### src/rtl/spi_frame_loader_if.sv
// Bus bundle between the SPI slave byte port, BRAM port B and the frame loader.
// The loader uses the slave modport; the environment (SPI slave + BRAM) uses master.
interface spi_frame_loader_if #(
    parameter int unsigned ADDRESS_WIDTH = 13
);
    logic [7:0]               spi_dout;
    logic                     spi_done;
    logic                     spi_selected;
    logic [7:0]               spi_din;
    logic                     mem_we;
    logic [ADDRESS_WIDTH-1:0] mem_addr;
    logic [7:0]               mem_din;
    logic [7:0]               mem_dout;
    logic                     frame_commit;
    logic                     busy;
    logic                     err_cmd;

    modport slave (
        input  spi_dout, spi_done, spi_selected, mem_dout,
        output spi_din, mem_we, mem_addr, mem_din, frame_commit, busy, err_cmd
    );

    modport master (
        output spi_dout, spi_done, spi_selected, mem_dout,
        input  spi_din, mem_we, mem_addr, mem_din, frame_commit, busy, err_cmd
    );
endinterface

### src/rtl/spi_frame_loader.sv
// Host command parser: cmd byte, 16-bit address, data stream -> BRAM writes (optional readback).
// Readback path (cmd 0x02, prefetching READ state) is built only with SPI_FRAME_LOADER_READBACK_EN.
module spi_frame_loader #(
    parameter int unsigned ADDRESS_WIDTH = 13
) (
    input logic                 clk,
    input logic                 rst_n,
    spi_frame_loader_if.slave   bus_io
);
    typedef enum logic [2:0] {
        StIdle, StCmd, StAddrHi, StAddrLo, StWrite, StDiscard
`ifdef SPI_FRAME_LOADER_READBACK_EN
        , StRead
`endif
    } state_e;

    localparam logic [ADDRESS_WIDTH-1:0] AddrOne = 1;

    state_e                   state_q, state_d;
    logic [ADDRESS_WIDTH-1:0] addr_q, addr_d;
    logic [7:0]               addr_hi_q, addr_hi_d;
    logic                     wrote_q, wrote_d;
    logic                     err_q, err_d;
    logic                     commit_q, commit_d;
    logic                     mem_we_q, mem_we_d;
    logic [ADDRESS_WIDTH-1:0] mem_addr_q, mem_addr_d;
    logic [7:0]               mem_din_q, mem_din_d;
`ifdef SPI_FRAME_LOADER_READBACK_EN
    logic                     rd_mode_q, rd_mode_d;
    // Two-stage prefetch: address issued -> BRAM data valid -> captured into spi_din.
    logic                     pf1_q, pf1_d, pf2_q, pf2_d;
    logic [7:0]               spi_din_q, spi_din_d;
`endif

    always_comb begin
        state_d    = state_q;
        addr_d     = addr_q;
        addr_hi_d  = addr_hi_q;
        wrote_d    = wrote_q;
        err_d      = err_q;
        commit_d   = 1'b0;
        mem_we_d   = 1'b0;
        mem_addr_d = mem_addr_q;
        mem_din_d  = mem_din_q;
`ifdef SPI_FRAME_LOADER_READBACK_EN
        rd_mode_d  = rd_mode_q;
        pf1_d      = 1'b0;
        pf2_d      = pf1_q;
        spi_din_d  = spi_din_q;
`endif
        case (state_q)
            StIdle: begin
                if (wrote_q) begin
                    commit_d = 1'b1;
                    wrote_d  = 1'b0;
                end
                if (bus_io.spi_selected) begin
                    state_d = StCmd;
                    wrote_d = 1'b0;
                end
            end
            StCmd: begin
                if (bus_io.spi_done) begin
                    case (bus_io.spi_dout)
                        8'h01: begin
                            state_d = StAddrHi;
`ifdef SPI_FRAME_LOADER_READBACK_EN
                            rd_mode_d = 1'b0;
`endif
                        end
`ifdef SPI_FRAME_LOADER_READBACK_EN
                        8'h02: begin
                            state_d   = StAddrHi;
                            rd_mode_d = 1'b1;
                        end
`endif
                        default: begin
                            state_d = StDiscard;
                            err_d   = 1'b1;
                        end
                    endcase
                end
            end
            StAddrHi: begin
                if (bus_io.spi_done) begin
                    addr_hi_d = bus_io.spi_dout;
                    state_d   = StAddrLo;
                end
            end
            StAddrLo: begin
                if (bus_io.spi_done) begin
                    // Cast drops address bits at or above ADDRESS_WIDTH.
                    addr_d  = ADDRESS_WIDTH'({addr_hi_q, bus_io.spi_dout});
                    state_d = StWrite;
`ifdef SPI_FRAME_LOADER_READBACK_EN
                    if (rd_mode_q) begin
                        state_d    = StRead;
                        mem_addr_d = ADDRESS_WIDTH'({addr_hi_q, bus_io.spi_dout});
                        pf1_d      = 1'b1;
                    end
`endif
                end
            end
            StWrite: begin
                if (bus_io.spi_done) begin
                    mem_we_d   = 1'b1;
                    mem_addr_d = addr_q;
                    mem_din_d  = bus_io.spi_dout;
                    addr_d     = addr_q + AddrOne;
                    wrote_d    = 1'b1;
                end
            end
`ifdef SPI_FRAME_LOADER_READBACK_EN
            StRead: begin
                if (bus_io.spi_done) begin
                    addr_d     = addr_q + AddrOne;
                    mem_addr_d = addr_q + AddrOne;
                    pf1_d      = 1'b1;
                end
            end
`endif
            StDiscard: ;
            default: state_d = StIdle;
        endcase

        if (state_q != StIdle && !bus_io.spi_selected) begin
            state_d = StIdle;
        end

`ifdef SPI_FRAME_LOADER_READBACK_EN
        if (state_q != StRead) begin
            spi_din_d = 8'h00;
        end else if (pf2_q) begin
            spi_din_d = bus_io.mem_dout;
        end
`endif
    end

    always_ff @(posedge clk or negedge rst_n) begin
        if (!rst_n) begin
            state_q    <= StIdle;
            addr_q     <= '0;
            addr_hi_q  <= 8'h00;
            wrote_q    <= 1'b0;
            err_q      <= 1'b0;
            commit_q   <= 1'b0;
            mem_we_q   <= 1'b0;
            mem_addr_q <= '0;
            mem_din_q  <= 8'h00;
`ifdef SPI_FRAME_LOADER_READBACK_EN
            rd_mode_q  <= 1'b0;
            pf1_q      <= 1'b0;
            pf2_q      <= 1'b0;
            spi_din_q  <= 8'h00;
`endif
        end else begin
            state_q    <= state_d;
            addr_q     <= addr_d;
            addr_hi_q  <= addr_hi_d;
            wrote_q    <= wrote_d;
            err_q      <= err_d;
            commit_q   <= commit_d;
            mem_we_q   <= mem_we_d;
            mem_addr_q <= mem_addr_d;
            mem_din_q  <= mem_din_d;
`ifdef SPI_FRAME_LOADER_READBACK_EN
            rd_mode_q  <= rd_mode_d;
            pf1_q      <= pf1_d;
            pf2_q      <= pf2_d;
            spi_din_q  <= spi_din_d;
`endif
        end
    end

`ifdef SPI_FRAME_LOADER_READBACK_EN
    assign bus_io.spi_din = (state_q == StRead) ? spi_din_q : 8'h00;
`else
    logic unused_mem_dout;
    assign unused_mem_dout = ^bus_io.mem_dout;
    assign bus_io.spi_din  = 8'h00;
`endif

    assign bus_io.mem_we       = mem_we_q;
    assign bus_io.mem_addr     = mem_addr_q;
    assign bus_io.mem_din      = mem_din_q;
    assign bus_io.frame_commit = commit_q;
    assign bus_io.busy         = (state_q != StIdle);
    assign bus_io.err_cmd      = err_q;
endmodule

### src/flat_wrapper.sv
// flat-port wrapper written by rule: the top's interface ports become plain ports
module spi_frame_loader_flat 
#(
    parameter int unsigned ADDRESS_WIDTH = 13
)
  (clk, rst_n, bus_io_spi_dout, bus_io_spi_done, bus_io_spi_selected, bus_io_mem_dout, bus_io_spi_din, bus_io_mem_we, bus_io_mem_addr, bus_io_mem_din, bus_io_frame_commit, bus_io_busy, bus_io_err_cmd);
  spi_frame_loader_if #(.ADDRESS_WIDTH(ADDRESS_WIDTH)) bus_io_i ();
  input logic clk;
  input logic rst_n;
  input wire logic [$bits(bus_io_i.spi_dout)-1:0] bus_io_spi_dout;
  input wire logic [$bits(bus_io_i.spi_done)-1:0] bus_io_spi_done;
  input wire logic [$bits(bus_io_i.spi_selected)-1:0] bus_io_spi_selected;
  input wire logic [$bits(bus_io_i.mem_dout)-1:0] bus_io_mem_dout;
  output wire logic [$bits(bus_io_i.spi_din)-1:0] bus_io_spi_din;
  output wire logic [$bits(bus_io_i.mem_we)-1:0] bus_io_mem_we;
  output wire logic [$bits(bus_io_i.mem_addr)-1:0] bus_io_mem_addr;
  output wire logic [$bits(bus_io_i.mem_din)-1:0] bus_io_mem_din;
  output wire logic [$bits(bus_io_i.frame_commit)-1:0] bus_io_frame_commit;
  output wire logic [$bits(bus_io_i.busy)-1:0] bus_io_busy;
  output wire logic [$bits(bus_io_i.err_cmd)-1:0] bus_io_err_cmd;
  assign bus_io_i.spi_dout = bus_io_spi_dout;
  assign bus_io_i.spi_done = bus_io_spi_done;
  assign bus_io_i.spi_selected = bus_io_spi_selected;
  assign bus_io_i.mem_dout = bus_io_mem_dout;
  assign bus_io_spi_din = bus_io_i.spi_din;
  assign bus_io_mem_we = bus_io_i.mem_we;
  assign bus_io_mem_addr = bus_io_i.mem_addr;
  assign bus_io_mem_din = bus_io_i.mem_din;
  assign bus_io_frame_commit = bus_io_i.frame_commit;
  assign bus_io_busy = bus_io_i.busy;
  assign bus_io_err_cmd = bus_io_i.err_cmd;
  spi_frame_loader #(.ADDRESS_WIDTH(ADDRESS_WIDTH)) u_core (.clk(clk), .rst_n(rst_n), .bus_io(bus_io_i));
endmodule
### config.mk
export PLATFORM = asap7
export DESIGN_NAME = spi_frame_loader_flat
export DESIGN_NICKNAME = d
export VERILOG_FILES = /design/src/rtl/spi_frame_loader_if.sv /design/src/rtl/spi_frame_loader.sv /design/src/flat_wrapper.sv
export SDC_FILE = /design/constraint.sdc
export NUM_CORES = 1
export LEC_CHECK = 0
export ABC_AREA = 1
export BUFFER_PORTS_ARGS = -buffer_cell BUFx3_ASAP7_75t_R
export CAP_MARGIN = 20
export CORE_MARGIN = 1.2
export CORE_UTILIZATION = 40
export CORNER = WC
export DETAILED_ROUTE_END_ITERATION = 6
export SLEW_MARGIN = 20
export SYNTH_ARGS = -nofsm -noshare
export SYNTH_HDL_FRONTEND = slang
export SYNTH_SLANG_ARGS = --single-unit
### constraint.sdc
# times in ps, capacitances in fF
create_clock -name clk -period 485 [get_ports clk]
set_input_delay 97 -clock clk [delete_from_list [all_inputs] [get_ports clk]]
set_output_delay 97 -clock clk [all_outputs]
set_load 3 [all_outputs]
==> impl_metrics.ini, run 1 <==
[status]
status = finished clean

[critical_path]
critPathTopFamily = flip-flops
cp-end-kind = flop
arrival_ps = 499
crit_path_cell_trace = INVx1 > NAND2x1 > AOI21x1 > BUFx3 > NAND2x1 > OA21x2
crit_top_cell = NAND2x1
r2r_start = u_core.state_q[1]
reg2reg_slack_ps = 45
cp-start-kind = flop
cp_data_required_time_ps = 544
critical_path_buf_inv_count = 2
max_stage_delay_ps = 141
cpMaxStageDelayCell = DFFASRHQNx1
r2r-end = u_core.addr_q[0]
crit_type = flop to flop
reg2reg_depth = 6
critPathMaxFanout = 16

[routing]
final_antenna_net_count = 0
wl_m2_um = 307
routedWlPerCell_um = 1.64
wirelength_um = 728
wl_m3_um = 354
vias = 2610
m4WireLength_um = 40
drt_iter0_drc = 57
drc_errors = 0
highest_layer = M5
firstDrtPassIters = 2
vias_per_cell = 5.87

[clocking]
clkSinkCount = 46
cts_root_buf = BUFx2
clkTransAtPathRegs_ps = 67
h-tree-depth = 2
clk_latency_ps = 86
cts_buffers = 5
cts_buffer_depth = 2
cts_tree = built

[placement]
hpwl_um = 538
place_congestion = 0.545
port_buffers = 36

[sta]
worst_pin_slew_ps = 221
max_freq_mhz = 2270
hold_violations = 0
max_slew_margin_pct = 31.0
finalCritPeriodShare_pct = 90.7
rsz0062_at_grt = no
skew_ps = 12.3
final-setup-viol-count = 0
slew_violations = 0
fin_setup_tns_ps = 0
period_needed_ps = 440

[run]
drv_cap = 0

[yosys]
yosysSeqAreaShare_pct = 44.7
syn_avg_cell_area_um2 = 0.135
synth_cell_type_count = 27
synth_cells = 290
syn_area_um2 = 39.0
synth-seq-cells = 46
yosys_warnings = 1

[floorplanning]
core_um2 = 95.5
die_height_um = 12.3
die_area_um2 = 151
die_w_um = 12.3
fp-row-count = 36
start_util_pct = 40.9
io_pins = 53

[cells_and_area]
drive_gt1_share_pct = 17.4
finalNetCount = 393
diodes = 0
area_growth_syn_to_layout_pct = 18.0

[worst_hold_path]
min_delay_worst_endpoint = u_core.addr_hi_q[1]
min_from = bus_io_spi_dout[1]
whs_path_depth = 2
hold_path_class = input port to flop

[global_route]
grt_pass1_wl_um = 1210
grt_max_degree = 47
grt_usage_pct = 6.08
grt_pass1_vias = 2546
grt_overflow_total = 0

[pwr]
total_power_mw = 0.428
switching_share_pct = 44.6
p_int_mw = 0.237
power_switching_mw = 0.191
leakagePower_nw = 411
peakVddDrop_uv = 2230
comb_power_share_pct = 54.9
seqPwrFrac_pct = 36.0
p_clk_share_pct = 9.0
p_per_area_nw_per_um2 = 9300
==> area by class of cell <==
cell class,instances,area [µm²]
repair buffers,43,3.70
fillers,539,49.5
multi-input cells,176,17.8
flip-flops and latches,46,17.4
tie cells,54,2.36
inverters,47,2.13
clock buffers,6,0.437
well taps,72,2.10
clock inverters,1,0.0875
==> synthesized netlist by cell type (all sizes together) <==
| cell | instances | share of area [%] |
|---|---|---|
| OAI21 | 22 | 6.6 |
| NOR3 | 3 | 1.2 |
| BUF | 19 | 4.0 |
| OR3 | 2 | 0.45 |
| AND4 | 1 | 0.26 |
| NAND2 | 27 | 6.4 |
| INV | 47 | 5.5 |
| TIELO | 1 | 0.11 |
| AND3 | 22 | 4.9 |
| DFFASRHQN | 46 | 45 |
| OR2 | 1 | 0.22 |
| AND2 | 6 | 1.5 |
| AOI21 | 15 | 4.5 |
| OAI22 | 3 | 1.1 |
| OA21 | 2 | 0.52 |
| TIEHI | 1 | 0.11 |
| NOR2 | 31 | 7.2 |
| AO21 | 32 | 7.2 |
| NAND3 | 6 | 2.5 |
| AOI22 | 3 | 1.1 |
==> what timing repair did <==
| action | CTS | global route |
|---|---|---|
| endpoints found under the setup margin | 1 | 1 |
| setup buffers | 1 | 2 |
| resized for setup | 0 | 0 |
| endpoints found under the hold margin | 0 | 0 |
| hold buffers | 0 | 0 |
==> how the worst max path moves through the flow <==
stage / slack, ps / depth (start not counted) / from / end
after floorplan: 79 / 6 / u_core.state_q[1] / u_core.addr_q[4]
after global placement: 53 / 7 / u_core.state_q[2] / u_core.addr_q[0]
after detailed placement: 48 / 7 / u_core.state_q[2] / u_core.addr_q[0]
after CTS: 7 / 3 / u_core.state_q[0] / bus_io_busy
after global routing: 29 / 5 / u_core.state_q[1] / u_core.addr_q[11]
final: 45 / 6 / u_core.state_q[1] / u_core.addr_q[0]
==> state kept, by name (all words and copies together), names as in the netlist, 3 cells and up <==
| signal | cells |
|---|---|
| u_core.bus_io.mem_din | 8 |
| u_core.bus_io.mem_addr | 13 |
| u_core.addr_q | 13 |
| u_core.state_q | 3 |
| u_core.addr_hi_q | 5 |
==> per-stage QoR <==
| stage | setup WS (ps) | cells | instance area (µm²) | hold WS (ps) | utilization (%) |
|---|---|---|---|---|---|
| finish | 45.1 | 445 | 46.1 | 33.9 | 48.2 |
| global route | 28.6 | 445 | 46.1 | 27.6 | 48.2 |
| CTS | 7.35 | 443 | 45.9 | 32.0 | 48.1 |
| detailed placement | 48.0 | 435 | 45.3 | 83.2 | 47.4 |
| global placement | 53.1 | 435 | 45.3 | 80.6 | 47.4 |
| floorplan | 79.3 | 342 | 41.3 | 68.8 | - |
==> logic make-up after synthesis <==
| family | after synthesis | synth area share (%) |
|---|---|---|
| other | 2 | 0.224 |
| buffers and inverters | 66 | 9.45 |
| DFF | 46 | 44.7 |
| AOI/OAI and AO/OA | 77 | 21.0 |
| and+or+nand+nor | 99 | 24.7 |
==> per-layer routing <==
metal	vias up	global-route usage [%]
M1	1030	-
M2	1448	13.9
M3	99	12.2
M4	33	1.91
M5	0	1.58
M6	0	0
M7	-	0
==> power by group through the flow <==
stage | clock network (mW) | logic (mW) | registers [mW]
floorplan | 0 | 0.186 | 0.156
global route | 0.0417 | 0.249 | 0.157
finish | 0.0387 | 0.235 | 0.154
detailed placement | 0 | 0.229 | 0.162
global placement | 0 | 0.228 | 0.162
CTS | 0.0399 | 0.234 | 0.156
==> worst register-to-register path: stages (launching register included) <==
cell and delay (ps):
DFFASRHQNx1 141, INVx1 62, NAND2x1 38, AOI21x1 18, BUFx3 65, NAND2x1 50, OA21x2 41
==> cells in the final DEF, fill, tap and decap left out, types with 2 or more instances in the layout <==
cell | synthesis | routed
AND2x2 | 5 | 5
NAND2x1 | 25 | 25
NOR2x1 | 29 | 29
BUFx3 | 2 | 39
INVx4 | 1 | 2
AO21x1 | 32 | 32
BUFx2 | 15 | 10
TIEHIx1 | 1 | 46
AOI22x1 | 3 | 3
NAND3x1 | 6 | 6
OR3x1 | 2 | 2
AND3x1 | 22 | 22
INVx1 | 45 | 45
NAND2x2 | 2 | 2
OAI22x1 | 3 | 3
OAI21x1 | 22 | 22
TIELOx1 | 1 | 8
DFFASRHQNx1 | 46 | 46
NOR3x1 | 3 | 3
OA21x2 | 2 | 2
AOI21x1 | 15 | 15
NOR2x2 | 2 | 2
(Power assumes the default switching activity.)
==> inputs of run 2 (changes only) <==
--- a/config.mk
+++ b/config.mk
@@ -12,6 +12,7 @@
 export CORE_UTILIZATION = 40
 export CORNER = WC
 export DETAILED_ROUTE_END_ITERATION = 6
+export SETUP_SLACK_MARGIN = 30.0
 export SLEW_MARGIN = 20
 export SYNTH_ARGS = -nofsm -noshare
 export SYNTH_HDL_FRONTEND = slang
==> constraint.sdc (replaced) <==
# times in ps, capacitances in fF
create_clock -name clk -period 470 [get_ports clk]
set_input_delay 94 -clock clk [delete_from_list [all_inputs] [get_ports clk]]
set_output_delay 94 -clock clk [all_outputs]
set_load 3 [all_outputs]
==> impl_metrics.ini, run 2 (synthesis results as in run 1) <==
[clocking]
clkSinkCount = 46
cts_buffers = 5
clk_latency_ps = 86
cts_buffer_depth = 2
cts_tree = built
clkTransAtPathRegs_ps = 70
hold_buffers = 0
cts_root_buf = BUFx2
h-tree-depth = 2

[global_route]
grt_max_degree = 47
grt_pass1_vias = 2685
grt_usage_pct = 6.21
grt_overflow_total = 0
grt_pass1_wl_um = 1240

[routing]
final_antenna_net_count = 0
firstDrtPassIters = 3
drc_errors = 0
wirelength_um = 735
vias_per_cell = 5.89
vias = 2650
drt_iter0_drc = 74
routedWlPerCell_um = 1.63

[cells_and_area]
drive_gt1_share_pct = 18.5
area_growth_syn_to_layout_pct = 20.1
finalNetCount = 397
utilization_pct = 49.1
most-common-layout-cells = 46 x DFFASRHQNx1, 46 x TIEHIx1, 45 x INVx1, 39 x BUFx3, 32 x AO21x1
fillers = 549
diodes = 0
finalNonFillerCells = 450

[placement]
dp_slack_ps = 44.1
placed_cells = 437
port_buffers = 36
place_congestion = 0.535
hpwl_um = 543

[floorplanning]
die_w_um = 12.3
start_util_pct = 40.9
die_height_um = 12.3
fp-row-count = 36
io_pins = 53
core_um2 = 95.5
die_area_um2 = 151

[sta]
rsz0062_at_grt = yes
period_needed_ps = 424
final-setup-viol-count = 0
worst_pin_slew_ps = 224
max_freq_mhz = 2360
slew_violations = 0
hold_violations = 0
layout_setup_ws_ps = 46.4
finalCritPeriodShare_pct = 90.1
fin_setup_tns_ps = 0
max_slew_margin_pct = 30.1
skew_ps = 10.5

[run]
drv_cap = 0

[status]
status = finished clean

[critical_path]
cp-start-kind = flop
crit_type = flop to flop
cp_data_required_time_ps = 531
cp-end-kind = flop
critPathMaxFanout = 5
arrival_ps = 484

[worst_hold_path]
hold_path_class = input port to flop

[pwr]
leakagePower_nw = 431
peakVddDrop_uv = 2880
p_per_area_nw_per_um2 = 9740
## run 2: path summary, 6_finish.rpt
check	start	to	slack [ps]	cells after the start
hold reg to reg	u_core.bus_io.err_cmd	u_core.bus_io.err_cmd	79	1
hold / removal	bus_io_spi_dout[5]	u_core.addr_q[5]	31	3
min in group asynchronous	rst_n	u_core.bus_io.mem_addr[4]	35	1
setup reg to reg	u_core.addr_q[0]	u_core.addr_q[11]	46	6
setup / recovery	u_core.addr_q[0]	u_core.addr_q[11]	46	6
max in group asynchronous	rst_n	u_core.addr_q[6]	377	1
## run 2: layout make-up
class | instances | area, µm² | area share (%)
tap | 72 | 2.10 | 4.48
timing repair buffer | 47 | 4.18 | 8.93
multi-input combinational | 176 | 17.8 | 38.0
tie | 54 | 2.36 | 5.04
inverter | 47 | 2.13 | 4.54
clock inverter | 1 | 0.0875 | 0.187
clock buffer | 7 | 0.744 | 1.59
sequential | 46 | 17.4 | 37.2
## run 2: critical path, cell delays in order (launching register included)
cell and delay (ps):
DFFASRHQNx1 133, NOR2x2 49, NAND2x1 61, NOR2x1 66, AOI21x1 41, NOR3x1 28
NOR2x1 18
## run 2: power by group
part           switching, mW  total, mW  internal, mW
clock network         0.0304     0.0525        0.0221
registers             0.0227      0.159         0.136
logic                  0.146      0.245        0.0989
total                  0.199      0.456         0.257
## run 2: through the flow
stage,hold slack [ps],power [mW],cell area (µm²)
floorplan,65.8,0.353,41.3
global placement,80.6,0.404,45.5
detailed placement,81.7,0.405,45.5
CTS,28.0,0.459,46.5
global route,24.3,0.478,46.9
finish,31.3,0.456,46.9
## run 2: timing repair
action,4_1_cts,5_1_grt
pin swaps,0,1
cloned,0,0
setup buffers,2,3
endpoints found under the setup margin,1,5
gates resized for setup,0,0
## run 2: layer usage
| layer | GRT usage, % | routed length (µm) |
|---|---|---|
| M2 | 14.1 | 296 |
| M3 | 12.6 | 358 |
| M4 | 1.83 | 50 |
| M5 | 1.69 | 29 |
| M6 | 0 | 0 |
| M7 | 0 | 0 |
